`src/rtl/servo_pkg.sv`:
```
// Shared constants and command-byte classification for the servo gate array.
package servo_pkg;

    localparam int unsigned POS_MIN = 1;
    localparam int unsigned POS_MAX = 16;
    localparam int unsigned STO_MIN = 103;
    localparam int unsigned STO_MAX = 113;
    localparam int unsigned STO_OFS = 100;

    localparam int unsigned DEF_PERIOD_CYC  = 1000000;
    localparam int unsigned DEF_OPEN_CYC    = 35000;
    localparam int unsigned DEF_REST_CYC    = 110000;
    localparam int unsigned DEF_STEP_CYC    = 5000;
    localparam logic [15:0] DEF_MATCH_MASK  = 16'h3BB8;

    typedef enum logic [1:0] {
        CMD_NONE,
        CMD_POS,
        CMD_STO,
        CMD_ERR
    } cmd_kind_e;

    function automatic cmd_kind_e classify(input logic [7:0] code);
        cmd_kind_e kind;
        kind = CMD_ERR;
        if (32'(code) >= POS_MIN && 32'(code) <= POS_MAX) begin
            kind = CMD_POS;
        end else if (32'(code) >= STO_MIN && 32'(code) <= STO_MAX) begin
            kind = CMD_STO;
        end
        return kind;
    endfunction

endpackage

```
`src/rtl/servo_array_ctrl_if.sv`:
```
// Received-byte stream from the UART receiver into the servo array controller.
interface servo_array_ctrl_if;

    logic [7:0] rx_data;
    logic       rx_valid;

    modport master (output rx_data, output rx_valid);
    modport slave  (input  rx_data, input  rx_valid);

endinterface

```
`src/rtl/servo_pwm_channel.sv`:
```
// One servo output: frame-synchronous slew-limited width register and PWM compare.
module servo_pwm_channel #(
    parameter int unsigned CW       = 20,
    parameter int unsigned REST_CYC = 110000,
    parameter int unsigned STEP_CYC = 5000
) (
    input  logic          clk,
    input  logic          rst_n,
    input  logic [CW-1:0] frame_cnt,
    input  logic          frame_wrap,
    input  logic [CW-1:0] target,
    output logic          pwm,
    output logic          at_target
);

    logic [CW-1:0] width;
    logic [CW-1:0] width_nxt;
    logic [CW-1:0] diff;

    // Within one step of the target we land exactly on it, so the ramp never overshoots.
    always_comb begin
        diff      = (target >= width) ? (target - width) : (width - target);
        width_nxt = target;
        if (STEP_CYC != 0 && 32'(diff) > STEP_CYC) begin
            width_nxt = (target > width) ? (width + CW'(STEP_CYC))
                                         : (width - CW'(STEP_CYC));
        end
    end

    assign at_target = (width == target);

    always_ff @(posedge clk) begin
        if (!rst_n) begin
            width <= CW'(REST_CYC);
            pwm   <= 1'b0;
        end else begin
            pwm <= (frame_cnt < width);
            if (frame_wrap) begin
                width <= width_nxt;
            end
        end
    end

endmodule

```
`src/rtl/servo_array_ctrl.sv`:
```
// Multi-channel gate servo driver: decodes position/storage bytes, opens the matching
// gate, and drives slew-limited hobby-servo PWM with an optional auto-close hold timer.
module servo_array_ctrl
    import servo_pkg::*;
#(
    parameter int unsigned N_CH        = 4,
    parameter int unsigned PERIOD_CYC  = DEF_PERIOD_CYC,
    parameter int unsigned OPEN_CYC    = DEF_OPEN_CYC,
    parameter int unsigned REST_CYC    = DEF_REST_CYC,
    parameter int unsigned STEP_CYC    = DEF_STEP_CYC,
    parameter logic [15:0] MATCH_MASK  = DEF_MATCH_MASK,
    parameter int unsigned HOLD_FRAMES = 0
) (
    input  logic              clk,
    input  logic              rst_n,
    servo_array_ctrl_if.slave rx,
    output logic [N_CH-1:0]   servo,
    output logic              busy,
    output logic              cmd_err
);

    localparam int unsigned CW = $clog2(PERIOD_CYC);
    localparam int unsigned HW = (HOLD_FRAMES > 0) ? $clog2(HOLD_FRAMES + 1) : 1;

    cmd_kind_e       kind;
    logic            pos_wr;
    logic            sto_wr;
    logic [4:0]      pos_reg;
    logic [6:0]      sto_reg;
    logic [31:0]     mask_ext;
    logic            match;
    logic [2:0]      ch_sel;
    logic            expired;
    logic [HW-1:0]   hold_cnt;
    logic [CW-1:0]   frame_cnt;
    logic            frame_wrap;
    logic [N_CH-1:0] at_tgt;

    assign kind   = rx.rx_valid ? classify(rx.rx_data) : CMD_NONE;
    assign pos_wr = (kind == CMD_POS);
    assign sto_wr = (kind == CMD_STO);

    // Mask is widened so pos_reg==16 indexes a zero bit rather than falling off the end.
    assign mask_ext = {16'h0000, MATCH_MASK};
    assign match    = (sto_reg == (7'(pos_reg) + 7'(STO_OFS))) && mask_ext[pos_reg];
    assign ch_sel   = 3'((pos_reg - 5'd1) >> 2);

    assign frame_wrap = (frame_cnt == CW'(PERIOD_CYC - 1));

    always_ff @(posedge clk) begin
        if (!rst_n) begin
            pos_reg <= '0;
            sto_reg <= '0;
            cmd_err <= 1'b0;
        end else begin
            cmd_err <= (kind == CMD_ERR);
            if (pos_wr) pos_reg <= rx.rx_data[4:0];
            if (sto_wr) sto_reg <= rx.rx_data[6:0];
        end
    end

    always_ff @(posedge clk) begin
        if (!rst_n) begin
            frame_cnt <= '0;
        end else begin
            frame_cnt <= frame_wrap ? '0 : (frame_cnt + CW'(1));
        end
    end

    // Any register write restarts the hold; a write in the wrap cycle wins over the increment.
    always_ff @(posedge clk) begin
        if (!rst_n) begin
            hold_cnt <= '0;
            expired  <= 1'b0;
        end else if (pos_wr || sto_wr) begin
            hold_cnt <= '0;
            expired  <= 1'b0;
        end else if (HOLD_FRAMES != 0 && frame_wrap && match && !expired) begin
            hold_cnt <= hold_cnt + HW'(1);
            if (32'(hold_cnt) + 1 == HOLD_FRAMES) begin
                expired <= 1'b1;
            end
        end
    end

    for (genvar i = 0; i < N_CH; i++) begin : g_ch
        logic [CW-1:0] target;

        assign target = (match && !expired && ch_sel == 3'(i)) ? CW'(OPEN_CYC) : CW'(REST_CYC);

        servo_pwm_channel #(
            .CW       (CW),
            .REST_CYC (REST_CYC),
            .STEP_CYC (STEP_CYC)
        ) u_ch (
            .clk        (clk),
            .rst_n      (rst_n),
            .frame_cnt  (frame_cnt),
            .frame_wrap (frame_wrap),
            .target     (target),
            .pwm        (servo[i]),
            .at_target  (at_tgt[i])
        );
    end

    always_ff @(posedge clk) begin
        if (!rst_n) begin
            busy <= 1'b0;
        end else begin
            busy <= ~&at_tgt;
        end
    end

endmodule
```
`src/flat_wrapper.sv`:
```
// flat-port wrapper written by rule: the top's interface ports become plain ports
module servo_array_ctrl_flat import servo_pkg::*;
#(
    parameter int unsigned N_CH        = 4,
    parameter int unsigned PERIOD_CYC  = DEF_PERIOD_CYC,
    parameter int unsigned OPEN_CYC    = DEF_OPEN_CYC,
    parameter int unsigned REST_CYC    = DEF_REST_CYC,
    parameter int unsigned STEP_CYC    = DEF_STEP_CYC,
    parameter logic [15:0] MATCH_MASK  = DEF_MATCH_MASK,
    parameter int unsigned HOLD_FRAMES = 0
)
  (clk, rst_n, servo, busy, cmd_err, rx_rx_data, rx_rx_valid);
  servo_array_ctrl_if rx_i ();
  input  logic clk;
  input  logic rst_n;
  output logic [N_CH-1:0] servo;
  output logic busy;
  output logic cmd_err;
  input wire logic [$bits(rx_i.rx_data)-1:0] rx_rx_data;
  input wire logic [$bits(rx_i.rx_valid)-1:0] rx_rx_valid;
  assign rx_i.rx_data = rx_rx_data;
  assign rx_i.rx_valid = rx_rx_valid;
  servo_array_ctrl #(.N_CH(N_CH), .PERIOD_CYC(PERIOD_CYC), .OPEN_CYC(OPEN_CYC), .REST_CYC(REST_CYC), .STEP_CYC(STEP_CYC), .MATCH_MASK(MATCH_MASK), .HOLD_FRAMES(HOLD_FRAMES)) u_core (.clk(clk), .rst_n(rst_n), .rx(rx_i), .servo(servo), .busy(busy), .cmd_err(cmd_err));
endmodule
```
`config.mk`:
```
export PLATFORM = asap7
export DESIGN_NAME = servo_array_ctrl_flat
export DESIGN_NICKNAME = d
export VERILOG_FILES = /design/src/rtl/servo_pkg.sv /design/src/rtl/servo_array_ctrl_if.sv /design/src/rtl/servo_pwm_channel.sv /design/src/rtl/servo_array_ctrl.sv /design/src/flat_wrapper.sv
export SDC_FILE = /design/constraint.sdc
export NUM_CORES = 1
export LEC_CHECK = 0
export ABC_AREA = 0
export ABC_CLOCK_PERIOD_IN_PS = 1532
export BUFFER_PORTS_ARGS = -buffer_cell BUFx4_ASAP7_75t_R
export CORE_UTILIZATION = 35
export CORNER = WC
export CTS_BUF_LIST = BUFx8_ASAP7_75t_R BUFx16f_ASAP7_75t_R
export CTS_CLUSTER_SIZE = 16
export DETAILED_ROUTE_END_ITERATION = 10
export HOLD_SLACK_MARGIN = 15.0
export PLACE_DENSITY = 0.5
export SYNTH_ARGS = -nofsm -noshare
export SYNTH_HDL_FRONTEND = slang
export SYNTH_SLANG_ARGS = --single-unit
```
`constraint.sdc`:
```
# times in ps, capacitances in fF
create_clock -name clk -period 1532 [get_ports clk]
set_input_delay 0 -clock clk [delete_from_list [all_inputs] [get_ports clk]]
set_output_delay 0 -clock clk [all_outputs]
set_load 5 [all_outputs]
```
# ---- After elaboration in Yosys (flattened, before gate mapping)
# Memory sizes are Yosys's and may differ from the RTL's. A register that Yosys moved wholly into a read port is not among the register bits.
# Cells that the tools add are included.
dict set report word_totals {
  romBits 32
  n_memories 1
  output_inout_bits 6
  ff_bits 118
}
dict set report classes {
  n_reduce_logical 11
  muxes 22
  magnitude_cmp 21
  n_bitwise 1
  n_eq_ne 12
  n_addsub 19
}
# name words width rd rd_ports_with_merged_regs write_ports line
set mem_list {}
lappend mem_list {{(no name shown)} 32 1 1 1 0 servo_array_ctrl.sv:45} ;# assign match = (sto_reg == (7'(pos_reg) + 7'(STO_OFS))) && mask_ext[pos_reg];
# cell n
set op_table {}
lappend op_table {{$mux 20} 12}
lappend op_table {{$sub 20x20->20} 8}
lappend op_table {{$add 20x13->20 const B} 4}
lappend op_table {{$eq 20x20->1} 4}
lappend op_table {{$ge 20x20->1} 4}
lappend op_table {{$gt 20x13->1 const B} 4}
lappend op_table {{$gt 20x20->1} 4}
lappend op_table {{$lt 20x20->1} 4}
lappend op_table {{$sub 20x13->20 const B} 4}
lappend op_table {{$mux 17} 4}
lappend op_table {{$add 20x1->20 const B} 1}
lappend op_table {{$eq 20x20->1 const B} 1}
lappend op_table {{$mux 5} 2}
lappend op_table {{$ge 8x1->1 const B} 1}
lappend op_table {{$ge 8x7->1 const B} 1}
lappend op_table {{$le 8x5->1 const B} 1}
lappend op_table {{$le 8x7->1 const B} 1}
lappend op_table {{$add 6x6->7 const B} 1}
lappend op_table {{$eq 7x7->1} 1}
lappend op_table {{$logic_and 1x1->1} 7}
lappend op_table {{$eq 3x2->1 const B} 2}
lappend op_table {{$lt 5x6->1 const B} 1}
lappend op_table {{$sub 5x1->5 const B} 1}
lappend op_table {{$eq 2x2->1 const B} 2}
lappend op_table {{other kinds (9)} 11}

# ---- Longest topological paths before layout
# Gate-level depths: netlist (run 1).
dict set report logic_depth {
  depth_word 9
  depth_mapped 25
  depth_no_buf 19
}

# ---- Cells and area by module
# A second synthesis (run 1) with hierarchy kept.
dict set report hier_totals {
  cells_unflattened 2856
  area_unflattened_um2 334.859
}
# mod seq_area_each_um2 area_per_inst_um2 cells_per_inst n_inst
set modules_own_cells {}
lappend modules_own_cells {servo_pwm_channel 6.124 76.589 654 4}
lappend modules_own_cells {servo_array_ctrl 10.206 28.504 240 1}

# ---- Least setup slack after synthesis (run 1)
# Ideal clock, no wire load.
dict set report synth_timing {
  path_type {register -> register}
  start {register u_core.pos_reg[2]}
  end {register u_core.g_ch[2].u_ch.width[15]}
  path_stages_with_launch 24
  setup_time_ps 8.2
  period_less_slack_ps 1170.9
  slack_ps 361.1
  t_required_ps 1523.8
  arrival_time_ps 1162.6
  path_cell_list {DFFHQNx1 > BUFx6f > OR3x1 > OR3x1 > NAND3x1 > BUFx2 > AND4x1 > AO21x1 > AO21x1 > AOI21x1 > INVx1 > BUFx2 > FAx1 > OR3x1 > AO32x1 > AO21x1 > AO31x2 > OA211x2 > AO21x1 > OR4x1 > XNOR2x2 > OR3x1 > OA211x2 > BUFx3}
}
dict set report synth_between {
  elab_chain_len 9
  elab_cells_between_ends 15
  cone_classes {add/sub: 4; order compare: 3; eq/ne: 2; mux: 4; reduce/logical: 2}
}
# item line
set synth_rtl {}
lappend synth_rtl {{from (decl)} servo_array_ctrl.sv:28} ;# logic [4:0] pos_reg;
lappend synth_rtl {{from (signal assigned)} servo_array_ctrl.sv:57} ;# if (pos_wr) pos_reg <= rx.rx_data[4:0];
lappend synth_rtl {{$add 6x6->7} servo_array_ctrl.sv:45}
lappend synth_rtl {{$eq 7x7->1} servo_array_ctrl.sv:45}
lappend synth_rtl {{$logic_and 1x1->1} servo_array_ctrl.sv:45}
lappend synth_rtl {{$logic_and 1x1->1 *} servo_array_ctrl.sv:89} ;# assign target = (match && !expired && ch_sel == 3'(i)) ? CW'(OPEN_CYC) : CW'(REST_CYC);
lappend synth_rtl {{$mux 17 *} servo_array_ctrl.sv:89}
lappend synth_rtl {{$sub 20x20->20 / $ge 20x20->1 (equally long branches)} servo_pwm_channel.sv:22} ;# diff = (target >= width) ? (target - width) : (width - target);
lappend synth_rtl {{$mux 20} servo_pwm_channel.sv:22}
lappend synth_rtl {{$gt 20x13->1} servo_pwm_channel.sv:24} ;# if (STEP_CYC != 0 && 32'(diff) > STEP_CYC) begin
lappend synth_rtl {{$mux 20 *} servo_pwm_channel.sv:24}
lappend synth_rtl {{to (signal assigned)} servo_pwm_channel.sv:34} ;# width <= CW'(REST_CYC);
lappend synth_rtl {{to (signal assigned)} servo_pwm_channel.sv:39} ;# width <= width_nxt;
lappend synth_rtl {{to (decl)} servo_pwm_channel.sv:16} ;# logic [CW-1:0] width;
# Mark *: on every way between the ends. The rest lies on a longest branch, timed or not.
# A chain may end at the register's enable or synchronous reset.

# ---- Final worst setup path (run 1)
dict set report layout_timing {
  start {register u_core.pos_reg[4]}
  end {register u_core.g_ch[1].u_ch.width[15]}
}
dict set report layout_between {
  elab_chain_len 9
  elab_cells_between_ends 15
  cone_classes {add/sub: 4; order compare: 3; eq/ne: 2; mux: 4; reduce/logical: 2}
}
# item line
set layout_rtl {}
lappend layout_rtl {{$add 6x6->7} servo_array_ctrl.sv:45}
lappend layout_rtl {{$eq 7x7->1} servo_array_ctrl.sv:45}
lappend layout_rtl {{$logic_and 1x1->1} servo_array_ctrl.sv:45}
lappend layout_rtl {{$logic_and 1x1->1 *} servo_array_ctrl.sv:89}
lappend layout_rtl {{$mux 17 *} servo_array_ctrl.sv:89}
lappend layout_rtl {{$sub 20x20->20 / $ge 20x20->1 (equally long branches)} servo_pwm_channel.sv:22}
lappend layout_rtl {{$mux 20} servo_pwm_channel.sv:22}
lappend layout_rtl {{$gt 20x13->1} servo_pwm_channel.sv:24}
lappend layout_rtl {{$mux 20 *} servo_pwm_channel.sv:24}
lappend layout_rtl {{to (signal assigned)} servo_pwm_channel.sv:34}
lappend layout_rtl {{to (signal assigned)} servo_pwm_channel.sv:39}
lappend layout_rtl {{to (decl)} servo_pwm_channel.sv:16}
# Marks and branches as above.

==> results of run 1 <==
layout make-up:
cell class | instances | share of cell area (%)
well taps | 180 | 2.50
flip-flops and latches | 107 | 14.8
repair buffers | 73 | 2.79
clock inverters | 6 | 0.617
multi-input cells | 1415 | 75.4
clock buffers | 10 | 0.901
inverters | 141 | 2.95
power by group:
part	total [W]	internal, W	switching (W)
registers	0.0000670	0.0000658	0.000000825
clock network	0.0000509	0.0000217	0.0000291
logic	0.0000469	0.0000208	0.0000233
total	0.000165	0.000108	0.0000532
synthesized netlist by cell type (all sizes together), types with 36 or more instances:
cell type,number
AND3,109
XNOR2,91
AO21,161
OA21,105
OR2,46
OR4,40
AOI21,46
OA211,76
OAI21,57
AND2,100
AND4,39
MAJ,37
DFFHQN,107
INV,141
OR3,99
NOR2,36
BUF,179
NAND2,112
cells in the final DEF, fill, tap and decap left out, drive strengths merged, types with 5 or more instances in the layout:
master	synthesis	final
AND4	39	39
OR4	40	40
OA211	76	76
AO221	26	26
OA21	105	105
OA31	10	10
INV	141	144
AOI21	46	46
AOI211	18	18
OR2	46	46
NAND2	112	112
OR5	24	24
NOR2	36	36
BUF	179	83
OA22	11	11
AOI221	5	5
AO21	161	161
OAI21	57	57
AND3	109	109
AO211	8	8
XNOR2	91	91
NAND3	11	11
AO22	26	26
MAJ	37	37
OAI22	6	6
AOI22	12	12
DFFHQN	107	107
AO31	24	24
AND2	100	100
NOR3	14	14
AO32	23	23
XOR2	10	10
OR3	99	99
AND5	22	22
worst max-delay path: cells and delay by family (launching register included):
kind / cells / cell delay, ps
fa+ha+maj: 1 / 74
compound gates: 9 / 500
buf+inv: 3 / 132
simple gates: 4 / 407
flops: 1 / 157
xor+xnor: 1 / 55
per-layer routing:
layer	wire length, um	vias to the layer above
M1	-	6514
M2	2600	10200
M3	3000	1142
M4	584	81
M5	92	2
M6	0	2
M7	0	-
stage by stage:
step	hold WS, ps	cell area, um2	utilization, %	setup slack [ps]
6_report	27.5	210	35.5	172
5_1_grt	21.8	210	35.5	133
4_1_cts	21.4	210	35.5	192
3_5_place_dp	55.5	206	34.7	200
3_3_place_gp	56.1	206	34.7	221
2_1_floorplan	44.0	210	-	361
worst max path at each step:
stage | startpoint | to | slack [ps]
final | u_core.pos_reg[4]$_SDFFE_PN0P_ | u_core.g_ch[1].u_ch.width[15]$_SDFFE_PN1P_ | 172
after global routing | u_core.pos_reg[4]$_SDFFE_PN0P_ | u_core.g_ch[1].u_ch.width[15]$_SDFFE_PN1P_ | 133
after CTS | u_core.pos_reg[4]$_SDFFE_PN0P_ | u_core.g_ch[1].u_ch.width[15]$_SDFFE_PN1P_ | 192
after detailed placement | u_core.pos_reg[4]$_SDFFE_PN0P_ | u_core.g_ch[1].u_ch.width[15]$_SDFFE_PN1P_ | 200
after global placement | u_core.pos_reg[3]$_SDFFE_PN0P_ | u_core.g_ch[3].u_ch.width[17]$_SDFFE_PN0P_ | 221
after floorplan | u_core.pos_reg[2]$_SDFFE_PN0P_ | u_core.g_ch[2].u_ch.width[15]$_SDFFE_PN1P_ | 361
logic make-up after synthesis:
kind of cell | synth area share, %
AND/OR/NAND/NOR | 29.5
XOR/XNOR | 7.74
buffers and inverters | 9.48
adder cells (fa/ha/maj) | 2.71
flip-flops | 14.9
AO/OA/AOI/OAI | 35.7
==> results.py, run 1 <==
metrics = {
    "timing": {
        "setup_tns_ps": 0,
        "fin_crit_sh_pct": 88.7,
        "fin_skew_ps": 5.97,
        "tightestPinTransition_ps": 256,
        "hold_viol_final": 0,
        "timing.final.crit_period_ps": 1360,
        "relSlewSlack_pct": 19.9,
        "rsz0062_at_grt": "no",
        "setup_violations": 0,
        "slew_violations": 0,
        "fmax_mhz": 736,
    },
    "power": {
        "ir_worst_vdd_uv": 476,
        "p_per_area_mw_per_mm2": 783,
        "total_power_w": 0.000165,
        "leakagePower_nw": 3130,
    },
    "finish": {
        "regArea_um2": 31.2,
        "fin_nets": 1762,
        "num_antenna_cells": 0,
        "multi_input_area_um2": 159,
        "fin_cells": 1932,
        "syn_to_final_growth_pct": 0.299,
        "fill_cells": 2925,
        "largest_register_ffs": 68,
        "drive_gt1_share_pct": 35.3,
    },
    "grt": {
        "use_m2_pct": 26.0,
        "gr-usage-m4_pct": 2.54,
        "grt_pass1_wl_mm": 9.20,
        "grt_max_degree": 35,
        "gr-usage-all-layers_pct": 10.5,
        "use_m3_pct": 20.7,
        "overflow": 0,
        "grt_pass1_vias": 15200,
        "grt_busiest_layer": "M2",
    },
    "floorplanning": {
        "start_util_pct": 35.3,
        "die_w_um": 26.5,
        "die-area_um2": 701,
        "fp.dieH_um": 26.5,
        "num_io_pins": 17,
        "fp.coreArea_um2": 593,
        "core.rowCount": 90,
    },
    "clock_network": {
        "holdBufCountCts": 17,
        "cts_num_sinks": 107,
        "clk_pin_slew_ps": 34,
        "cts_root_buffer": "BUFx8",
        "numCtsBuffers": 9,
        "postCtsSetupBuffers": 0,
        "insertion_delay_ps": 91,
        "clockBufferDepth": 2,
        "cts_tree": "built",
        "cts_resized": 0,
        "htree_levels": 3,
    },
    "yosys": {
        "async_reset_ff_share_pct": 0,
        "ys_ff_latch": 107,
        "synthTopCellsByArea": "DFFHQNx1, XNOR2x2, AO21x1",
        "synth.net_count": 1857,
        "yosys_most_used_dff": "DFFHQNx1",
        "synth_area_per_cell_um2": 0.114,
        "yosysTopAreaCell": "DFFHQNx1",
        "syn_inst": 1842,
        "syn_area_um2": 210,
        "yosys_warnings": 1,
        "synth.distinct_cells": 47,
        "ys_seq_area_share_pct": 14.9,
        "synth_top_area_share_pct": 14.9,
    },
    "worst_hold_path": {
        "min_from": "rx_rx_valid",
        "min_path_type": "input port to flop",
        "hold_depth": 4,
    },
    "run": {
        "max_cap_viol_count": 0,
    },
    "route": {
        "drt_wl_total_mm": 6.28,
        "drt_iter0_markers": 478,
        "drt-vias-per-instance": 9.31,
        "wire_per_inst_um": 3.25,
        "drt_drc_violations_left": 0,
        "first_pass_iters": 4,
        "vias": 18000,
        "ant_nets": 0,
    },
    "critical_path": {
        "cp-end-kind": "flop",
        "cpMaxStageDelayCell": "DFFHQNx1",
        "cp_max_fo": 20,
        "arrival_ps": 1423,
        "cp.required_ps": 1595,
        "reg2reg_from": "u_core.pos_reg[4]$_SDFFE_PN0P_",
        "critical-path-max-stage-delay_ps": 157,
        "reg2regPathDepth": 18,
        "rrSetupSlack_ps": 172,
        "critPathKind": "flop to flop",
        "worstSetupStartpointType": "flop",
        "cp_common_cell": "INVx1",
        "r2r-end": "u_core.g_ch[1].u_ch.width[15]$_SDFFE_PN1P_",
        "cp_cell_sequence": "INVx1, OR4x1, AND3x1, OR3x1, AO22x1, AND5x1, OA21x2, INVx1, FAx1, OA21x2, INVx1, OA211x2, OAI22x1, AO32x1, AO21x1, AO21x1, XNOR2x2, AOI22x1",
    },
    "place": {
        "dp.cells": 1899,
        "io_buffers": 16,
        "dp_hpwl_mm": 4.56,
        "gp_congestion": 0.626,
    },
    "run_status": {
        "status": "finished, final reports clean",
    },
}
Note: power is estimated with default switching activity, not from simulation.
==> run 2, diff against run 1 <==
ABC_AREA = 1   (was 0)
REMOVE_ABC_BUFFERS = 1   (was not set)
==> run 2 against run 1 <==
Compared with the run above:
- design area up 10%
- sequential power down 1%
- global-route usage down 1.0 points
- cell count up 20%
- area after synthesis up 8.2%
- largest cell class unchanged
- first-iteration DRC count down 48%
- hold slack worse by 6.6 ps
- via count down 2.8%
==> results.py, run 2 <==
metrics = {
    "clock_network": {
        "cts_num_sinks": 107,
        "cts_root_buffer": "BUFx8",
        "clk_pin_slew_ps": 31,
        "cts_tree": "built",
        "htree_levels": 3,
        "clockBufferDepth": 2,
        "insertion_delay_ps": 88,
        "numCtsBuffers": 9,
    },
    "finish": {
        "largest_register_ffs": 68,
        "drive_gt1_share_pct": 23.1,
        "fill_cells": 3228,
        "fin_nets": 2091,
        "fin_area_um2": 232,
        "syn_to_final_growth_pct": 2.42,
        "final_common_cell": "NAND2x1",
        "regArea_um2": 31.2,
        "num_antenna_cells": 0,
        "layout_common_cells": "NAND2x1, INVx1, NOR2x1, OAI21x1, AOI21x1",
        "multi_input_area_um2": 174,
    },
    "route": {
        "first_pass_iters": 4,
        "drt_wl_total_mm": 6.00,
        "drt-vias-per-instance": 7.56,
        "drt_iter0_markers": 248,
        "wire_per_inst_um": 2.59,
        "ant_nets": 0,
        "m3_length_mm": 2.99,
        "m4_length_um": 368,
        "m2_length_mm": 2.59,
        "drt_drc_violations_left": 0,
        "vias": 17500,
    },
    "yosys": {
        "ys_ff_latch": 107,
        "yosysMostFrequentCell": "NAND2x1",
        "synth.distinct_cells": 45,
        "yosys_most_used_dff": "DFFHQNx1",
        "syn_inst": 2113,
        "yosysTopAreaCell": "DFFHQNx1",
        "syn_area_um2": 227,
        "synth_top_area_share_pct": 13.8,
        "ys_seq_area_share_pct": 13.8,
        "yosys_warnings": 1,
        "synth_area_per_cell_um2": 0.107,
        "synth_common_cells": "NAND2x1, INVx1, NOR2x1",
        "synthTopCellsByArea": "DFFHQNx1, NAND2x1, NOR2x1",
        "async_reset_ff_share_pct": 0,
    },
    "critical_path": {
        "cp_cell_sequence": "NOR2x2, OAI21x1, OAI21x1, NAND2x2, NOR2x2, NAND2x2, AND2x2, NAND2x1, NAND2x1, OAI21x1, OR3x1, INVx1, NOR2x2, OAI21x1, AND2x2, NOR2x1, NAND2x1, NOR2x1, AOI21x1, INVx2, OAI22x1",
        "cp_common_cell": "OAI21x1",
        "cp.required_ps": 1590,
        "cpMaxStageDelayCell": "DFFHQNx1",
        "worstSetupStartpointType": "flop",
        "arrival_ps": 1208,
        "cp-end-kind": "flop",
        "cp_max_fo": 12,
        "critPathKind": "flop to flop",
        "critical-path-max-stage-delay_ps": 146,
    },
    "place": {
        "placed_area_um2": 228,
        "dp_hpwl_mm": 4.78,
        "gp_congestion": 0.574,
        "io_buffers": 16,
    },
    "timing": {
        "rsz0062_at_grt": "no",
        "tightestPinTransition_ps": 235,
        "setup_tns_ps": 0,
        "fin_skew_ps": 7.66,
        "fin_crit_sh_pct": 75.1,
        "setup_violations": 0,
        "relSlewSlack_pct": 26.7,
        "hold_viol_final": 0,
        "timing.final.crit_period_ps": 1151,
        "slew_violations": 0,
        "fmax_mhz": 869,
    },
    "run_status": {
        "status": "finished, final reports clean",
    },
    "grt": {
        "grt_pass1_vias": 15700,
        "gr-usage-all-layers_pct": 9.48,
        "grt_max_degree": 46,
        "overflow": 0,
        "grt_pass1_wl_mm": 9.01,
    },
    "floorplanning": {
        "die-area_um2": 754,
        "core.rowCount": 93,
        "fp.dieH_um": 27.5,
        "num_io_pins": 17,
        "die_w_um": 27.5,
        "start_util_pct": 35.6,
        "fp.coreArea_um2": 637,
    },
    "run": {
        "max_cap_viol_count": 0,
    },
    "power": {
        "leakagePower_nw": 3590,
        "ir_worst_vdd_uv": 449,
        "p_per_area_mw_per_mm2": 546,
    },
    "worst_hold_path": {
        "min_path_type": "input port to flop",
    },
}
-- run 2: cell count changes in the layout (fill, tap and decap cells not counted), sizes merged, moves of 75 or more --
| cell | change |
|---|---|
| INV | +165 |
| AOI21 | +88 |
| XOR2 | +92 |
| OAI21 | +104 |
| XNOR2 | -75 |
| OR3 | -79 |
| NAND2 | +208 |
| NOR2 | +202 |
-- run 2: path summary, 6_finish.rpt --
check	start	to	slack [ps]	depth (start not counted)
worst max-delay path	u_core.pos_reg[2]$_SDFFE_PN0P_	u_core.g_ch[3].u_ch.width[9]$_SDFFE_PN0P_	381	21
worst min-delay path	rx_rx_data[4]	u_core.sto_reg[4]$_SDFFE_PN0P_	21	4
worst max register to register	u_core.pos_reg[2]$_SDFFE_PN0P_	u_core.g_ch[3].u_ch.width[9]$_SDFFE_PN0P_	381	21
worst min register to register	u_core.frame_cnt[1]$_SDFF_PP0_	u_core.frame_cnt[1]$_SDFF_PP0_	98	2
-- run 2: cell type report --
cell class / instances / area share (%)
repair buffers: 45 / 1.63
flip-flops and latches: 107 / 13.4
clock inverters: 4 / 0.138
well taps: 233 / 2.92
inverters: 305 / 5.86
clock buffers: 12 / 1.03
multi-input cells: 1608 / 75.0
-- run 2: layer usage --
metal | global-route usage (%) | vias to the layer above | part of all wire [%]
M5 | 1.03 | 0 | 0.87
M6 | 0 | 0 | 0
M3 | 19.5 | 756 | 50
M1 | - | 6804 | -
M7 | 0 | - | 0
M4 | 1.32 | 35 | 6.1
M2 | 23.8 | 9888 | 43
-- run 2: repair_timing --
action                                 CTS  global route
hold buffers                            16             1
endpoints found under the hold margin   22             1
gates resized for setup                  0             0
setup buffers                            0             0
setup endpoints to repair                0             0
-- run 2: kinds of logic (layout without fill, tap and decap cells) --
logic type | count (synthesis) | after routing | share of synthesized area, %
and+or+nand+nor | 856 | 856 | 36.7
AOI/OAI and AO/OA | 620 | 620 | 30.8
DFF | 107 | 107 | 13.8
adders and majority gates | 14 | 14 | 0.938
buffers and inverters | 398 | 366 | 9.45
xor gates and xnor gates | 118 | 118 | 8.37
-- run 2: critical path: cells and delay by family, from the launching register on --
family	cells	cell delay, ps
buffers and inverters	2	114
flip-flops	1	146
AO/OA/AOI/OAI	6	239
AND/OR/NAND/NOR	13	607
-- run 2: report_power, final --
group / switching, W / total, W / internal, W
Sequential: 0.000000473 / 0.0000661 / 0.0000653
Clock: 0.0000253 / 0.0000505 / 0.0000252
Combinational: 0.00000409 / 0.0000103 / 0.00000294
Total: 0.0000298 / 0.000127 / 0.0000935
-- run 2: through the flow --
step	hold slack (ps)	worst slack [ps]	power, W	instances	util [%]
5_1_grt	15.4	323	0.000130	2314	36.5
6_report	20.8	381	0.000127	2314	36.5
3_5_place_dp	46.6	392	0.0000784	2281	35.8
4_1_cts	16.3	384	0.000128	2313	36.4
3_3_place_gp	47.1	411	0.0000783	2281	35.8
2_1_floorplan	0.540	479	0.0000759	2020	-
==> run 3, diff against run 2 <==
ABC_AREA = 0   (was 1)
ABC_CLOCK_PERIOD_IN_PS = 1070   (was 1532)
clock period = 1070 ps   (was 1532 ps; I/O delays follow)
==> run 3 against run 2 <==
Compared with the run above:
- sequential share of layout area rose by 1.0 points
- first-iteration DRC count grew 110%
- cell count down 13%
- highest routed layer unchanged
==> results.py, run 3 (same netlist as run 1, synthesis figures left out) <==
metrics = {
    "timing": {
        "fin_skew_ps": 5.94,
        "setup_slack_ps": 29.0,
        "hold_ws_ps": 22.4,
        "fin_crit_sh_pct": 97.3,
        "tightestPinTransition_ps": 228,
        "slew_violations": 0,
        "fmax_mhz": 961,
        "timing.final.crit_period_ps": 1041,
        "hold_viol_final": 0,
        "relSlewSlack_pct": 28.7,
        "setup_violations": 0,
    },
    "critical_path": {
        "critPathLaunch": "u_core.pos_reg[0]$_SDFFE_PN0P_",
        "cp_cell_sequence": "XOR2x2, OR4x1, OR3x1, BUFx2, OR5x1, AO21x1, AO211x2, AND2x2, INVx1, FAx1, OR3x1, AND3x1, AO31x2, AO22x1, AO21x1, AO22x1, OA211x2, XOR2x2, AND2x2",
        "worstSetupStartpointType": "flop",
        "cp-end-kind": "flop",
        "cpMaxStageDelayCell": "DFFHQNx1",
        "reg2reg_from": "u_core.pos_reg[0]$_SDFFE_PN0P_",
        "cp_max_fo": 15,
        "rrSetupSlack_ps": 29,
        "critPathKind": "flop to flop",
        "cp.required_ps": 1138,
        "arrival_ps": 1109,
        "critical-path-max-stage-delay_ps": 112,
        "r2r-end": "u_core.g_ch[3].u_ch.width[17]$_SDFFE_PN0P_",
        "reg2regPathDepth": 19,
    },
    "finish": {
        "largest_register_ffs": 68,
        "num_antenna_cells": 0,
        "drive_gt1_share_pct": 38.1,
        "fin_area_um2": 216,
        "fin_cells": 2005,
        "layout_common_cells": "AO21x1, INVx1, BUFx2, NAND2x1, AND3x1",
        "utilization_pct": 36.5,
        "regArea_um2": 31.2,
        "multi_input_area_um2": 159,
        "fin_nets": 1835,
        "fill_cells": 2993,
        "syn_to_final_growth_pct": 3.23,
        "final_common_cell": "AO21x1",
    },
    "route": {
        "drt_drc_violations_left": 0,
        "drt-vias-per-instance": 9.17,
        "drt_iter0_markers": 518,
        "first_pass_iters": 4,
        "ant_nets": 0,
        "wire_per_inst_um": 3.20,
        "vias": 18400,
        "drt_wl_total_mm": 6.42,
    },
    "place": {
        "gp_congestion": 0.627,
        "placed_area_um2": 211,
        "dp.cells": 1962,
        "dp_hpwl_mm": 4.78,
        "io_buffers": 16,
        "place_ws_ps": 11.2,
    },
    "grt": {
        "gr-usage-all-layers_pct": 10.7,
        "overflow": 0,
        "grt_max_degree": 30,
        "grt_pass1_vias": 15700,
        "grt_pass1_wl_mm": 9.31,
    },
    "clock_network": {
        "cts_num_sinks": 107,
        "insertion_delay_ps": 87,
        "htree_levels": 3,
        "cts_tree": "built",
        "clk_pin_slew_ps": 32,
        "numCtsBuffers": 9,
        "cts_root_buffer": "BUFx8",
        "clockBufferDepth": 2,
    },
    "floorplanning": {
        "num_io_pins": 17,
        "fp.coreArea_um2": 593,
        "core.rowCount": 90,
        "die-area_um2": 701,
        "fp.dieH_um": 26.5,
        "die_w_um": 26.5,
        "start_util_pct": 35.3,
    },
    "worst_hold_path": {
        "hold_end": "u_core.g_ch[3].u_ch.width[18]$_SDFFE_PN0P_",
        "min_path_type": "input port to flop",
        "min_from": "rst_n",
        "hold_depth": 3,
    },
    "power": {
        "leakagePower_nw": 3290,
        "ir_worst_vdd_uv": 550,
        "p_per_area_mw_per_mm2": 1110,
    },
    "run_status": {
        "status": "finished, final reports clean",
    },
    "run": {
        "max_cap_viol_count": 0,
    },
}
-- run 3: cell types whose count changed in the layout (fill, tap and decap cells not counted), moves of 75 or more --
| cell | change |
|---|---|
| NOR2x1 | -195 |
| NAND2x1 | -185 |
| INVx1 | -149 |
| OAI21x1 | -104 |
| BUFx2 | +95 |
| XOR2x2 | -90 |
| AOI21x1 | -88 |
| OR3x1 | +79 |
| XNOR2x2 | +75 |
-- run 3: final cells by class --
cell class,instances,share of cell area (%)
multi-input cells,1415,73.4
flip-flops and latches,107,14.4
repair buffers,146,5.40
inverters,141,2.86
well taps,180,2.43
clock buffers,12,1.10
clock inverters,4,0.364
-- run 3: critical path: cells and delay by family (launching register included) --
kind / cells / cell delay, ps
XOR/XNOR: 2 / 103
flip-flops: 1 / 112
AO/OA/AOI/OAI: 7 / 306
AND/OR/NAND/NOR: 7 / 366
buffers and inverters: 2 / 86
adder cells (fa/ha/maj): 1 / 45
-- run 3: through the flow --
| stage | power, W | TNS (ps) |
|---|---|---|
| 2_1_floorplan | 0.000153 | -6024 |
| 3_5_place_dp | 0.000167 | 0 |
| 5_1_grt | 0.000246 | -0.382 |
| 3_3_place_gp | 0.000167 | 0 |
| 4_1_cts | 0.000240 | 0 |
| 6_report | 0.000240 | 0 |
-- run 3: how the worst max path moves through the flow --
| stage | to | slack (ps) | depth (start not counted) |
|---|---|---|---|
| global placement | u_core.g_ch[0].u_ch.width[15]$_SDFFE_PN1P_ | 23 | 18 |
| detailed placement | u_core.g_ch[0].u_ch.width[15]$_SDFFE_PN1P_ | 11 | 18 |
| CTS | u_core.g_ch[0].u_ch.width[15]$_SDFFE_PN1P_ | 4 | 18 |
| floorplan | u_core.g_ch[2].u_ch.width[15]$_SDFFE_PN1P_ | -330 | 18 |
| finish | u_core.g_ch[3].u_ch.width[17]$_SDFFE_PN0P_ | 29 | 19 |
| global route | u_core.g_ch[0].u_ch.width[15]$_SDFFE_PN1P_ | -0.4 | 19 |
-- run 3: power breakdown --
group | switching (W) | total (W) | internal [W] | leakage [nW]
sequential | 0.00000109 | 0.0000958 | 0.0000944 | 304
combinational | 0.0000351 | 0.0000692 | 0.0000311 | 2940
clock | 0.0000378 | 0.0000746 | 0.0000367 | 54.0
total | 0.0000740 | 0.000240 | 0.000162 | 3290
-- run 3: repair_timing --
action                                  CTS  global route
resized for setup                         0             9
hold endpoints to repair                 22             0
endpoints found under the setup margin    0            15
setup buffers                             0            12
hold buffers                             15             0
-- run 3: per-layer routing --
layer  share of wire [%]  up-vias  wire length, um  track usage (%)
M1                     -     6660                -                -
M2                    40    10400             2550             25.5
M3                    50     1232             3220             22.3
M4                   8.8       86              567             2.27
M5                   1.3        0               83             1.30
M6                     0        0                0                0
M7                     0        -                0                0
